--- config.mk ---
export PLATFORM = asap7
export DESIGN_NAME = alu_serie
export DESIGN_NICKNAME = d
export VERILOG_FILES = /design/src/rtl/alu_serie.sv
export SDC_FILE = /design/constraint.sdc
export NUM_CORES = 1
export LEC_CHECK = 0
export BUFFER_PORTS_ARGS = -buffer_cell BUFx2_ASAP7_75t_R
export CAP_MARGIN = 20
export CORE_ASPECT_RATIO = 1.2
export CORE_MARGIN = 2
export CORE_UTILIZATION = 51
export CORNER = BC
export CTS_CLUSTER_DIAMETER = 20
export DETAILED_ROUTE_END_ITERATION = 8
export GPL_TIMING_DRIVEN = 0
export PLACE_DENSITY_LB_ADDON = 0.15
export SKIP_CTS_REPAIR_TIMING = 1
export SLEW_MARGIN = 20
export SYNTH_ARGS = -nofsm -noshare
export SYNTH_HDL_FRONTEND = slang
export SYNTH_SLANG_ARGS = --single-unit
--- constraint.sdc ---
# times in ps, capacitances in fF
create_clock -name clk -period 160 [get_ports clk]
set_input_delay 24 -clock clk [delete_from_list [all_inputs] [get_ports clk]]
set_output_delay 24 -clock clk [all_outputs]
set_load 2 [all_outputs]
--- src/rtl/alu_serie.sv ---
// Bit-serial ALU: one result bit per clock, LSB first, with a registered carry/borrow chain.
// Start/done handshake via inicio/listo; result and flags update only when an operation completes.
module alu_serie #(
    parameter int WIDTH = 8
) (
    input  logic             clk,
    input  logic             rst,
    input  logic             inicio,
    input  logic [WIDTH-1:0] numero1,
    input  logic [WIDTH-1:0] numero2,
    input  logic [2:0]       codigo_operacion,
    input  logic             entrada_acarreo,
    output logic [WIDTH-1:0] resultado,
    output logic             acarreo_salida,
    output logic             cero,
    output logic             ocupado,
    output logic             listo,
    output logic [1:0]       estado
);

    // Handshake: inicio is a request sampled only in IDLE or FIN; listo is a
    // one-cycle pulse in FIN marking resultado/acarreo_salida/cero as freshly valid.

    localparam int CW = (WIDTH > 1) ? $clog2(WIDTH) : 1;
    localparam logic [CW-1:0] LAST = CW'(WIDTH - 1);

    localparam logic [2:0] OP_SUMA  = 3'b001;
    localparam logic [2:0] OP_RESTA = 3'b010;
    localparam logic [2:0] OP_OR    = 3'b100;
    localparam logic [2:0] OP_AND   = 3'b101;
    localparam logic [2:0] OP_NOT   = 3'b110;

    typedef enum logic [1:0] {
        IDLE = 2'd0,
        CALC = 2'd1,
        FIN  = 2'd2
    } state_t;

    state_t           state;
    logic [WIDTH-1:0] sh_a;
    logic [WIDTH-1:0] sh_b;
    logic [WIDTH-1:0] sh_r;
    logic [2:0]       op;
    logic             chain;
    logic [CW-1:0]    cnt;

    logic             bit_a;
    logic             bit_b;
    logic             bit_r;
    logic             chain_next;
    logic [WIDTH-1:0] res_next;

    assign estado = state;

    // One slice of the 1-bit ALU operating on the current LSBs and the chain bit.
    always_comb begin
        bit_a      = sh_a[0];
        bit_b      = sh_b[0];
        bit_r      = 1'b0;
        chain_next = chain;
        case (op)
            OP_SUMA: begin
                bit_r      = bit_a ^ bit_b ^ chain;
                chain_next = (bit_a & bit_b) | (chain & (bit_a ^ bit_b));
            end
            OP_RESTA: begin
                bit_r      = bit_a ^ bit_b ^ chain;
                chain_next = (~bit_a & (bit_b | chain)) | (bit_b & chain);
            end
            OP_OR:   bit_r = bit_a | bit_b;
            OP_AND:  bit_r = bit_a & bit_b;
            OP_NOT:  bit_r = ~bit_a;
            default: bit_r = 1'b0;
        endcase
        res_next            = sh_r >> 1;
        res_next[WIDTH-1]   = bit_r;
    end

    always_ff @(posedge clk) begin
        if (rst) begin
            state          <= IDLE;
            sh_a           <= '0;
            sh_b           <= '0;
            sh_r           <= '0;
            op             <= 3'b000;
            chain          <= 1'b0;
            cnt            <= '0;
            resultado      <= '0;
            acarreo_salida <= 1'b0;
            cero           <= 1'b1;
            ocupado        <= 1'b0;
            listo          <= 1'b0;
        end else begin
            case (state)
                IDLE, FIN: begin
                    listo <= 1'b0;
                    if (inicio) begin
                        sh_a    <= numero1;
                        sh_b    <= numero2;
                        sh_r    <= '0;
                        op      <= codigo_operacion;
                        chain   <= entrada_acarreo;
                        cnt     <= '0;
                        ocupado <= 1'b1;
                        state   <= CALC;
                    end else begin
                        state   <= IDLE;
                    end
                end
                CALC: begin
                    sh_a  <= sh_a >> 1;
                    sh_b  <= sh_b >> 1;
                    sh_r  <= res_next;
                    chain <= chain_next;
                    // Counter stops at the last bit instead of wrapping.
                    if (cnt == LAST) begin
                        resultado      <= res_next;
                        acarreo_salida <= (op == OP_SUMA || op == OP_RESTA) ? chain_next : 1'b0;
                        cero           <= (res_next == '0);
                        ocupado        <= 1'b0;
                        listo          <= 1'b1;
                        state          <= FIN;
                    end else begin
                        cnt <= cnt + CW'(1);
                    end
                end
                default: begin
                    state   <= IDLE;
                    ocupado <= 1'b0;
                    listo   <= 1'b0;
                end
            endcase
        end
    end

endmodule

==> results.sh, run 1 <==
export IMPL_skew_ps=3.60
export IMPL_leakagePower_nw=23.9
export IMPL_fin_total_pwr_uw=842
export IMPL_holdWs_ps=5.60
export IMPL_synth_nets=250
export IMPL_synth_ff_type="DFFHQNx1"
export IMPL_crit_fanout=10
export IMPL_cts_tree="built"
export IMPL_crit_required_ps=136
export IMPL_drtIter0Drc=44
export IMPL_vias=2167
export IMPL_row_count=30
export IMPL_drtAntennaViolNets=0
export IMPL_netlist_top_cells_area="DFFHQNx1 43%, OA21x2 6.2%, AO32x1 5.9%"
export IMPL_period_needed_ps=176
export IMPL_hold_class="primary input to register"
export IMPL_post_route_drc_count=0
export IMPL_ir_worst_vdd_v=0.00582
export IMPL_critPathKind="register to primary output"
export IMPL_start_kind="register"
export IMPL_synth_top_cell_area_share_pct=43.1
export IMPL_cp_arrival_ps=152
export IMPL_grt_usage_pct=5.10
export IMPL_routed_wl_um=576
export IMPL_violations="negative setup slack"
export IMPL_rsz0062_at_grt="yes"
export IMPL_synthDistinctLibCells=30
export IMPL_cts_buffer_depth=2
export IMPL_netlist_area_um2=29.8
export IMPL_synth_most_common_cell="DFFHQNx1"
export IMPL_maxCapViolCount=0
export IMPL_slew_headroom_pct=87.0
export IMPL_synthCells=226
export IMPL_cts_htree_levels=2
export IMPL_finalWorstSetupSlack_ps=-16.2
export IMPL_cts_buffers=5
export IMPL_yosysTopAreaCell="DFFHQNx1"
export IMPL_diodes=0
export IMPL_hold_viol_final=0
export IMPL_grt_ovfl_total=0
export IMPL_nets=312
export IMPL_clk_latency_ps=40
export IMPL_clock_sink_count=44
export IMPL_cp_end_kind="primary output"
export IMPL_clk_pin_slew_worst_paths_ps=32
export IMPL_avgSynthCellArea_um2=0.132
export IMPL_synth_seq_cells=44
export IMPL_initial_core_util_pct=53.2
export IMPL_first_global_vias=2003
export IMPL_drive_gt1_share_pct=47.1
export IMPL_ys_seq_area_share_pct=43.1
export IMPL_tns_ps=-350
export IMPL_cts_root_buffer="BUFx2"
export IMPL_die_h_um=12.4
export IMPL_first_pass_iters=4
export IMPL_syn2layout_area_growth_pct=26.5
export IMPL_num_fill_cells=323
export IMPL_final_setup_viol_count=26
export IMPL_die_x_um=11.0
export IMPL_grt_pass1_wl_um=922
export IMPL_grt_max_degree=15
export IMPL_gp_congestion=0.546
export IMPL_portBuffers=36
export IMPL_worst_pin_slew_ps=41.5
export IMPL_maxSlewViolCount=0
export IMPL_clock_fmax_mhz=5680
export IMPL_die_area_um2=136
export IMPL_yosys_warnings=1
export IMPL_dp_final_hpwl_um=434
export IMPL_p_per_area_nw_per_um2=22300
export IMPL_wl_per_cell_um=1.65
export IMPL_min_period_over_period_pct=110
export IMPL_vias_per_cell=6.21
export IMPL_core_area_um2=56.0
export IMPL_synth_common_cells="44 x DFFHQNx1, 36 x INVx1, 18 x NOR2x1, 18 x OA21x2, 15 x AO32x1"
export IMPL_status="finished with violations"
export IMPL_pin_count=37
export IMPL_synth_async_reset_ratio_pct=0
where the power goes:
| part | total, mW | switching (mW) | internal, mW |
|---|---|---|---|
| Clock | 0.210 | 0.143 | 0.0670 |
| Sequential | 0.452 | 0.0164 | 0.435 |
| Combinational | 0.180 | 0.0791 | 0.101 |
placed cells by master (no fill, tap or decap), types with 2 or more instances in the layout:
master    synthesis  layout
BUFx2             8      46
DFFHQNx1         44      41
INVx1            36      33
BUFx3             2      19
OA21x2           18      18
AO32x1           15      15
NOR2x1           18      13
NAND2x1          11      11
OA211x2          11      11
AO21x1           10      10
OAI22x1           7       7
BUFx6f            4       6
OR3x1             7       6
AOI21x1           6       6
OR4x1             5       5
NOR2x2            0       5
INVx2             2       4
AND2x2            4       4
BUFx12f           0       3
OR2x2             4       3
DFFHQNx2          0       3
INVx3             0       2
AND3x1            2       2
BUFx4f            1       2
through the flow:
step | instances | util, % | area (um2) | setup slack [ps]
after floorplan | 226 | - | 29.8 | -8.24
after global placement | 322 | 61.1 | 34.2 | -17.2
after detailed placement | 322 | 61.1 | 34.2 | -22.2
after CTS | 330 | 62.2 | 34.8 | -40.2
after global routing | 349 | 67.3 | 37.7 | -21.7
final | 349 | 67.3 | 37.7 | -16.2
layout make-up:
type	count	area (um2)	area share (%)
Multi-Input combinational cell	129	14.2	37.7
Buffer	14	1.78	4.72
Clock buffer	6	0.481	1.28
Clock inverter	2	0.175	0.464
Tap cell	60	1.75	4.64
Sequential cell	44	12.9	34.2
Inverter	38	1.75	4.64
Timing Repair Buffer	56	4.65	12.3
critical path, cell delays in order (launching register included):
cell	delay (ps)
DFFHQNx1	43
BUFx6f	16
INVx3	7
BUFx6f	14
BUFx12f	13
BUFx4f	14
kinds of logic (layout without fill, tap and decap cells):
kind of cell | count (synthesis) | in the layout | share of synthesized area [%]
compound gates | 70 | 70 | 26.9
xor+xnor | 1 | 1 | 0.538
fa+ha+maj | 2 | 2 | 1.13
buf+inv | 53 | 116 | 10.6
flops | 44 | 44 | 43.1
simple gates | 56 | 56 | 17.8
final timing paths:
check / startpoint / to / slack [ps] / depth (start not counted)
min: numero2[7] / sh_b[7]$_SDFFE_PP0P_ / 6 / 4
min reg2reg: resultado[4]$_SDFFE_PP0P_ / resultado[4]$_SDFFE_PP0P_ / 38 / 1
max: estado[0]$_SDFFE_PP0P_ / estado[0] / -16 / 5
max reg2reg: estado[0]$_SDFFE_PP0P_ / sh_b[4]$_SDFFE_PP0P_ / -16 / 8
registers in the layout, indices dropped and copies added, names as in the netlist:
name,cells
resultado,8
sh_a,8
sh_b,8
sh_r,7
cnt,3
op,3
estado,2
acarreo_salida,1
cero,1
chain,1
listo,1
ocupado,1
per-layer routing:
layer | global-route usage [%] | up-vias | wire, um
M3 | 9.96 | 118 | 272
M6 | 0 | 0 | 0
M2 | 11.0 | 1130 | 225
M4 | 1.92 | 22 | 48
M5 | 1.98 | 0 | 29
M1 | - | 897 | -
M7 | 0 | - | 0
No activity file was read; power rests on OpenSTA's default activity.
==> run 2, diff against run 1 <==
--- a/config.mk
+++ b/config.mk
@@ -16,3 +16,4 @@
 export GPL_TIMING_DRIVEN = 0
-export PLACE_DENSITY_LB_ADDON = 0.15
+export PLACE_DENSITY = 0.78
+export SETUP_SLACK_MARGIN = 10.0
 export SKIP_CTS_REPAIR_TIMING = 1
--- a/constraint.sdc
+++ b/constraint.sdc
@@ -4,2 +4,2 @@
 set_output_delay 24 -clock clk [all_outputs]
-set_load 2 [all_outputs]
+set_load 5 [all_outputs]
==> run 2 against run 1 <==
- the run still ends with negative setup slack unresolved
- core utilization is 4.1 points higher
- cell count rose by 2.6%
- combinational power grew 16%
- critical path type is now register to register
- critical endpoint is now sh_r[7]$_SDFFE_PP0P_
==> results.sh, run 2 (synthesis results as in run 1) <==
export IMPL_status="finished with violations"
export IMPL_slowest_delay_ps=51
export IMPL_vias=2280
export IMPL_drtIter0Drc=65
export IMPL_ir_worst_vdd_v=0.00619
export IMPL_path_buf_inv=1
export IMPL_vias_per_cell=6.37
export IMPL_min_to="sh_a[7]$_SDFFE_PP0P_"
export IMPL_diodes=0
export IMPL_final_cell_mix="45 x BUFx2, 42 x DFFHQNx1, 33 x INVx1, 20 x BUFx3, 18 x OA21x2"
export IMPL_nets=321
export IMPL_clock_sink_count=44
export IMPL_maxSlewViolCount=0
export IMPL_grt_max_degree=14
export IMPL_path_cells="INVx2 -> FAx1 -> OR4x1 -> AND4x2 -> OAI22x1"
export IMPL_grt_usage_pct=5.01
export IMPL_timing_rr_start="chain$_SDFFE_PP0P_"
export IMPL_min_path_cells=4
export IMPL_path_delay_family="flip-flops"
export IMPL_crit_fanout=4
export IMPL_grt_util_m2_pct=10.8
export IMPL_die_area_um2=136
export IMPL_first_global_vias=1953
export IMPL_cts_htree_levels=2
export IMPL_grtUsagem3_pct=9.82
export IMPL_worst_r2r_endpoint="sh_r[7]$_SDFFE_PP0P_"
export IMPL_route_m4_wl_um=52
export IMPL_use_m4_pct=1.95
export IMPL_largestRegisters="resultado x8, sh_a x8, sh_b x8"
export IMPL_clock_fmax_mhz=5740
export IMPL_skew_ps=3.95
export IMPL_die_x_um=11.0
export IMPL_worstRegToRegCells=5
export IMPL_critPathKind="register to register"
export IMPL_cts_root_buffer="BUFx2"
export IMPL_grt_pass1_wl_um=907
export IMPL_clk_pin_slew_worst_paths_ps=29
export IMPL_stdcell_area_um2=40.0
export IMPL_p_per_area_nw_per_um2=23500
export IMPL_dp_cells=322
export IMPL_first_pass_iters=4
export IMPL_slowest_stage="DFFHQNx1"
export IMPL_period_needed_ps=174
export IMPL_core_area_um2=56.0
export IMPL_die_h_um=12.4
export IMPL_initial_core_util_pct=53.2
export IMPL_holdWs_ps=6.44
export IMPL_routed_wl_um=617
export IMPL_violations="negative setup slack"
export IMPL_fin_util_pct=71.4
export IMPL_routedLengthm2_um=234
export IMPL_cts_buffer_depth=2
export IMPL_crit_required_ps=187
export IMPL_portBuffers=36
export IMPL_cts_tree="built"
export IMPL_dp_final_hpwl_um=420
export IMPL_hold_viol_final=0
export IMPL_fin_total_pwr_uw=940
export IMPL_layout_commonest_cell="BUFx2"
export IMPL_cp_end_kind="register"
export IMPL_hold_class="primary input to register"
export IMPL_drive_gt1_share_pct=50.7
export IMPL_cts_buffers=5
export IMPL_row_count=30
export IMPL_worst_pin_slew_ps=42.1
export IMPL_pre_cts_slack_ps=-18.7
export IMPL_final_setup_viol_count=18
export IMPL_drtAntennaViolNets=0
export IMPL_pin_count=37
export IMPL_post_route_drc_count=0
export IMPL_leakagePower_nw=26.4
export IMPL_postPlaceCellArea_um2=34.9
export IMPL_wl_m3_um=305
export IMPL_clk_latency_ps=41
export IMPL_wl_per_cell_um=1.72
export IMPL_grt_busiest_layer="M2"
export IMPL_reg2reg_slack_ps=-14
export IMPL_maxCapViolCount=0
export IMPL_min_period_over_period_pct=109
export IMPL_finalWorstSetupSlack_ps=-14.3
export IMPL_tns_ps=-121
export IMPL_critical_path_depth=5
export IMPL_syn2layout_area_growth_pct=34.2
export IMPL_slew_headroom_pct=86.8
export IMPL_start_kind="register"
export IMPL_cp_arrival_ps=201
export IMPL_grt_ovfl_total=0
export IMPL_rsz0062_at_grt="yes"
export IMPL_stdcell_count=358
export IMPL_hold_start="numero1[7]"
export IMPL_gp_congestion=0.537
==> run 2: worst max-delay path by stage <==
stage / start / endpoint / slack (ps)
final: chain$_SDFFE_PP0P_ / sh_r[7]$_SDFFE_PP0P_ / -14
after global routing: estado[0]$_SDFFE_PP0P_ / estado[0] / -20
after CTS: estado[0]$_SDFFE_PP0P_ / estado[0] / -34
after detailed placement: sh_b[0]$_SDFFE_PP0P_ / cero$_SDFFE_PP1P_ / -19
after global placement: sh_b[0]$_SDFFE_PP0P_ / cero$_SDFFE_PP1P_ / -17
after floorplan: sh_b[0]$_SDFFE_PP0P_ / cero$_SDFFE_PP1P_ / -8
==> run 2: per-layer routing <==
| metal | vias to the layer above | share of wire (%) |
|---|---|---|
| M1 | 915 | - |
| M6 | 0 | 0 |
| M7 | - | 0 |
| M2 | 1201 | 38 |
| M5 | 2 | 4.1 |
| M4 | 28 | 8.4 |
| M3 | 134 | 49 |
==> run 2: report_power, final <==
part	internal [mW]	switching, mW
Combinational	0.119	0.0892
Clock	0.142	0.137
Sequential	0.435	0.0179
==> run 2: area by class of cell <==
cell class	count	area (um2)
Fill cell	266	16.0
Timing Repair Buffer	64	5.88
Sequential cell	44	12.9
Multi-Input combinational cell	129	14.5
Buffer	15	2.23
Clock buffer	8	0.948
Inverter	38	1.78
Tap cell	60	1.75
==> run 2: worst reg2reg max path, stage by stage, from the launching register on <==
cell and delay [ps]:
DFFHQNx1 51, INVx2 13, FAx1 39, OR4x1 30, AND4x2 18, OAI22x1 10
==> run 3, diff against run 2 <==
--- a/config.mk
+++ b/config.mk
@@ -7,2 +7,3 @@
 export LEC_CHECK = 0
+export ABC_AREA = 1
 export BUFFER_PORTS_ARGS = -buffer_cell BUFx2_ASAP7_75t_R
--- a/constraint.sdc
+++ b/constraint.sdc
@@ -4,2 +4,2 @@
 set_output_delay 24 -clock clk [all_outputs]
-set_load 5 [all_outputs]
+set_load 1 [all_outputs]
==> run 3 against run 2 <==
- final area decreased by 1.9%
- critical path type unchanged
- core utilization decreased by 2.5 points
- clock skew decreased by 0.056 ps
- sequential cell count unchanged
- hold slack got worse by 0.25 ps
- combinational power decreased by 7%
- total power decreased by 5.3%
- register-to-register slack improved by 23 ps
- first-iteration DRC count decreased by 65%
- the run now ends clean
- area after synthesis increased by 3.3%
- largest power group unchanged
- count of clock-buffer cells in the layout decreased by 1
- synthesized cell count increased by 3.5%
==> results.sh, run 3 <==
export IMPL_first_pass_iters=2
export IMPL_pre_cts_slack_ps=5.31
export IMPL_intPower_uw=632
export IMPL_fin_util_pct=68.9
export IMPL_synth_async_reset_ratio_pct=0
export IMPL_synth_most_common_cell="INVx1"
export IMPL_worstSetupStartpoint="estado[1]$_SDFFE_PP0P_"
export IMPL_yosys_warnings=1
export IMPL_p_sw_uw=259
export IMPL_holdWs_ps=6.19
export IMPL_initial_core_util_pct=54.1
export IMPL_path_buf_inv=2
export IMPL_netlist_area_um2=30.8
export IMPL_grt_usage_pct=4.66
export IMPL_grt_ovfl_total=0
export IMPL_cts_htree_levels=2
export IMPL_largestRegisters="resultado x8, sh_a x8, sh_b x8"
export IMPL_pwr_share_seq_pct=50.1
export IMPL_drive_gt1_share_pct=39.6
export IMPL_worst_r2r_endpoint="cnt[1]$_SDFFE_PP0P_"
export IMPL_grt_max_degree=15
export IMPL_drtAntennaViolNets=0
export IMPL_dp_cells=330
export IMPL_start_kind="register"
export IMPL_cp_arrival_ps=180
export IMPL_reg2reg_slack_ps=9
export IMPL_cp_end_kind="register"
export IMPL_ys_seq_area_share_pct=41.7
export IMPL_yosysTopAreaCell="DFFHQNx1"
export IMPL_synth_ff_type="DFFHQNx1"
export IMPL_final_cell_mix="64 x BUFx2, 43 x DFFHQNx1, 42 x INVx1, 24 x AOI21x1, 21 x NAND2x1"
export IMPL_worst_pin_slew_ps=52.5
export IMPL_clk_latency_ps=40
export IMPL_period_needed_ps=151
export IMPL_portBuffers=36
export IMPL_clk_pin_slew_worst_paths_ps=31
export IMPL_row_count=30
export IMPL_cts_tree="built"
export IMPL_grt_pass1_wl_um=852
export IMPL_crit_required_ps=189
export IMPL_path_common_cell="NAND2x2"
export IMPL_fin_total_pwr_uw=891
export IMPL_rsz0062_at_grt="yes"
export IMPL_wl_per_cell_um=1.48
export IMPL_die_area_um2=139
export IMPL_synthDistinctLibCells=32
export IMPL_clock_sink_count=44
export IMPL_gp_congestion=0.543
export IMPL_slew_headroom_pct=83.6
export IMPL_maxCapViolCount=0
export IMPL_critPathKind="register to register"
export IMPL_diodes=0
export IMPL_p_clk_share_pct=28.2
export IMPL_netlist_top_cells_area="DFFHQNx1 42%, AOI21x1 9.1%, AOI22x1 7.6%"
export IMPL_syn2layout_area_growth_pct=27.4
export IMPL_tns_ps=0
export IMPL_hold_class="primary input to register"
export IMPL_pwr_share_comb_pct=21.7
export IMPL_worstRegToRegCells=7
export IMPL_p_sw_share_pct=29.1
export IMPL_path_cells="INVx4 -> NOR2x2 -> BUFx12f -> NAND2x2 -> AND2x4 -> NAND2x2 -> AOI21x1"
export IMPL_maxSlewViolCount=0
export IMPL_pin_count=37
export IMPL_ir_worst_vdd_v=0.00595
export IMPL_die_h_um=12.5
export IMPL_slowest_stage="DFFHQNx1"
export IMPL_layout_commonest_cell="BUFx2"
export IMPL_core_area_um2=56.9
export IMPL_leakagePower_nw=24.8
export IMPL_final_setup_viol_count=0
export IMPL_crit_fanout=5
export IMPL_drtIter0Drc=23
export IMPL_cts_root_buffer="BUFx2"
export IMPL_min_period_over_period_pct=94.3
export IMPL_synthCells=234
export IMPL_vias=2137
export IMPL_clock_fmax_mhz=6630
export IMPL_hold_viol_final=0
export IMPL_crit_end="cnt[1]$_SDFFE_PP0P_"
export IMPL_timing_rr_start="estado[1]$_SDFFE_PP0P_"
export IMPL_stdcell_count=373
export IMPL_synth_nets=258
export IMPL_synth_top_cell_area_share_pct=41.7
export IMPL_synth_seq_cells=44
export IMPL_vias_per_cell=5.73
export IMPL_nets=336
export IMPL_die_x_um=11.1
export IMPL_synth_common_cells="45 x INVx1, 44 x DFFHQNx1, 24 x AOI21x1"
export IMPL_post_route_drc_count=0
export IMPL_postPlaceCellArea_um2=35.2
export IMPL_avgSynthCellArea_um2=0.132
export IMPL_path_delay_family="simple AND/OR/NAND/NOR gates"
export IMPL_cts_buffer_depth=2
export IMPL_cts_buffers=5
export IMPL_routed_wl_um=551
export IMPL_stdcell_area_um2=39.2
export IMPL_finalWorstSetupSlack_ps=9.17
export IMPL_dp_final_hpwl_um=406
export IMPL_first_global_vias=1850
export IMPL_p_per_area_nw_per_um2=22700
export IMPL_slowest_delay_ps=50
export IMPL_skew_ps=3.89
export IMPL_status="complete, no violations"
export IMPL_critical_path_depth=7
## run 3: changes by cell type after synthesis, sizes merged, moves of 7 or more
cell | before | now
AOI21 | 6 | 24
AOI22 | 0 | 16
NAND2 | 11 | 24
INV | 38 | 50
OA211 | 11 | 1
AO32 | 15 | 6
OA21 | 18 | 9
OAI22 | 7 | 0
## run 3: area by class of cell
class,count,area (um2)
plain buffers,11,1.41
clock buffers,7,0.714
clock inverters,1,0.117
fillers,310,17.7
inverters,50,2.35
multi-input cells,129,14.5
flip-flops and latches,44,12.8
well taps,60,1.75
repair buffers,71,5.51
## run 3: worst min-delay path by stage
stage | from | endpoint | slack, ps | depth (start not counted)
global placement | sh_r[6]$_SDFFE_PP0P_ | resultado[5]$_SDFFE_PP0P_ | 38 | 1
floorplan | numero1[7] | sh_a[7]$_SDFFE_PP0P_ | 27 | 2
detailed placement | sh_r[6]$_SDFFE_PP0P_ | resultado[5]$_SDFFE_PP0P_ | 39 | 1
finish | numero2[7] | sh_b[7]$_SDFFE_PP0P_ | 6 | 4
CTS | numero1[7] | sh_a[7]$_SDFFE_PP0P_ | -6 | 3
global route | numero2[7] | sh_b[7]$_SDFFE_PP0P_ | 4 | 4
## run 3: per-layer routing
| layer | share of wire [%] | track usage [%] | wire [um] | up-vias |
|---|---|---|---|---|
| M1 | - | - | - | 910 |
| M2 | 40 | 10.4 | 222 | 1133 |
| M5 | 5.1 | 1.63 | 28 | 0 |
| M3 | 46 | 8.50 | 255 | 74 |
| M7 | 0 | 0 | 0 | - |
| M6 | 0 | 0 | 0 | 0 |
| M4 | 8.0 | 2.28 | 44 | 20 |
## run 3: cell families after synthesis
| family | count (synthesis) | synth area share [%] |
|---|---|---|
| AO/OA/AOI/OAI | 77 | 29.0 |
| adder cells (fa/ha/maj) | 2 | 1.09 |
| buffers and inverters | 61 | 11.6 |
| XOR/XNOR | 1 | 0.521 |
| flip-flops | 44 | 41.7 |
| AND/OR/NAND/NOR | 49 | 16.1 |
## run 3: tightest hold or removal path: stages
cell and delay (ps):
BUFx2 10, BUFx2 13, AOI22x1 7, NOR2x1 6
## run 3: power groups by stage
stage	clock [mW]	combinational, mW	sequential (mW)
after floorplan	0	0.135	0.462
after global placement	0	0.162	0.463
after detailed placement	0	0.162	0.463
after CTS	0.253	0.163	0.447
after global routing	0.265	0.202	0.448
final	0.251	0.193	0.446
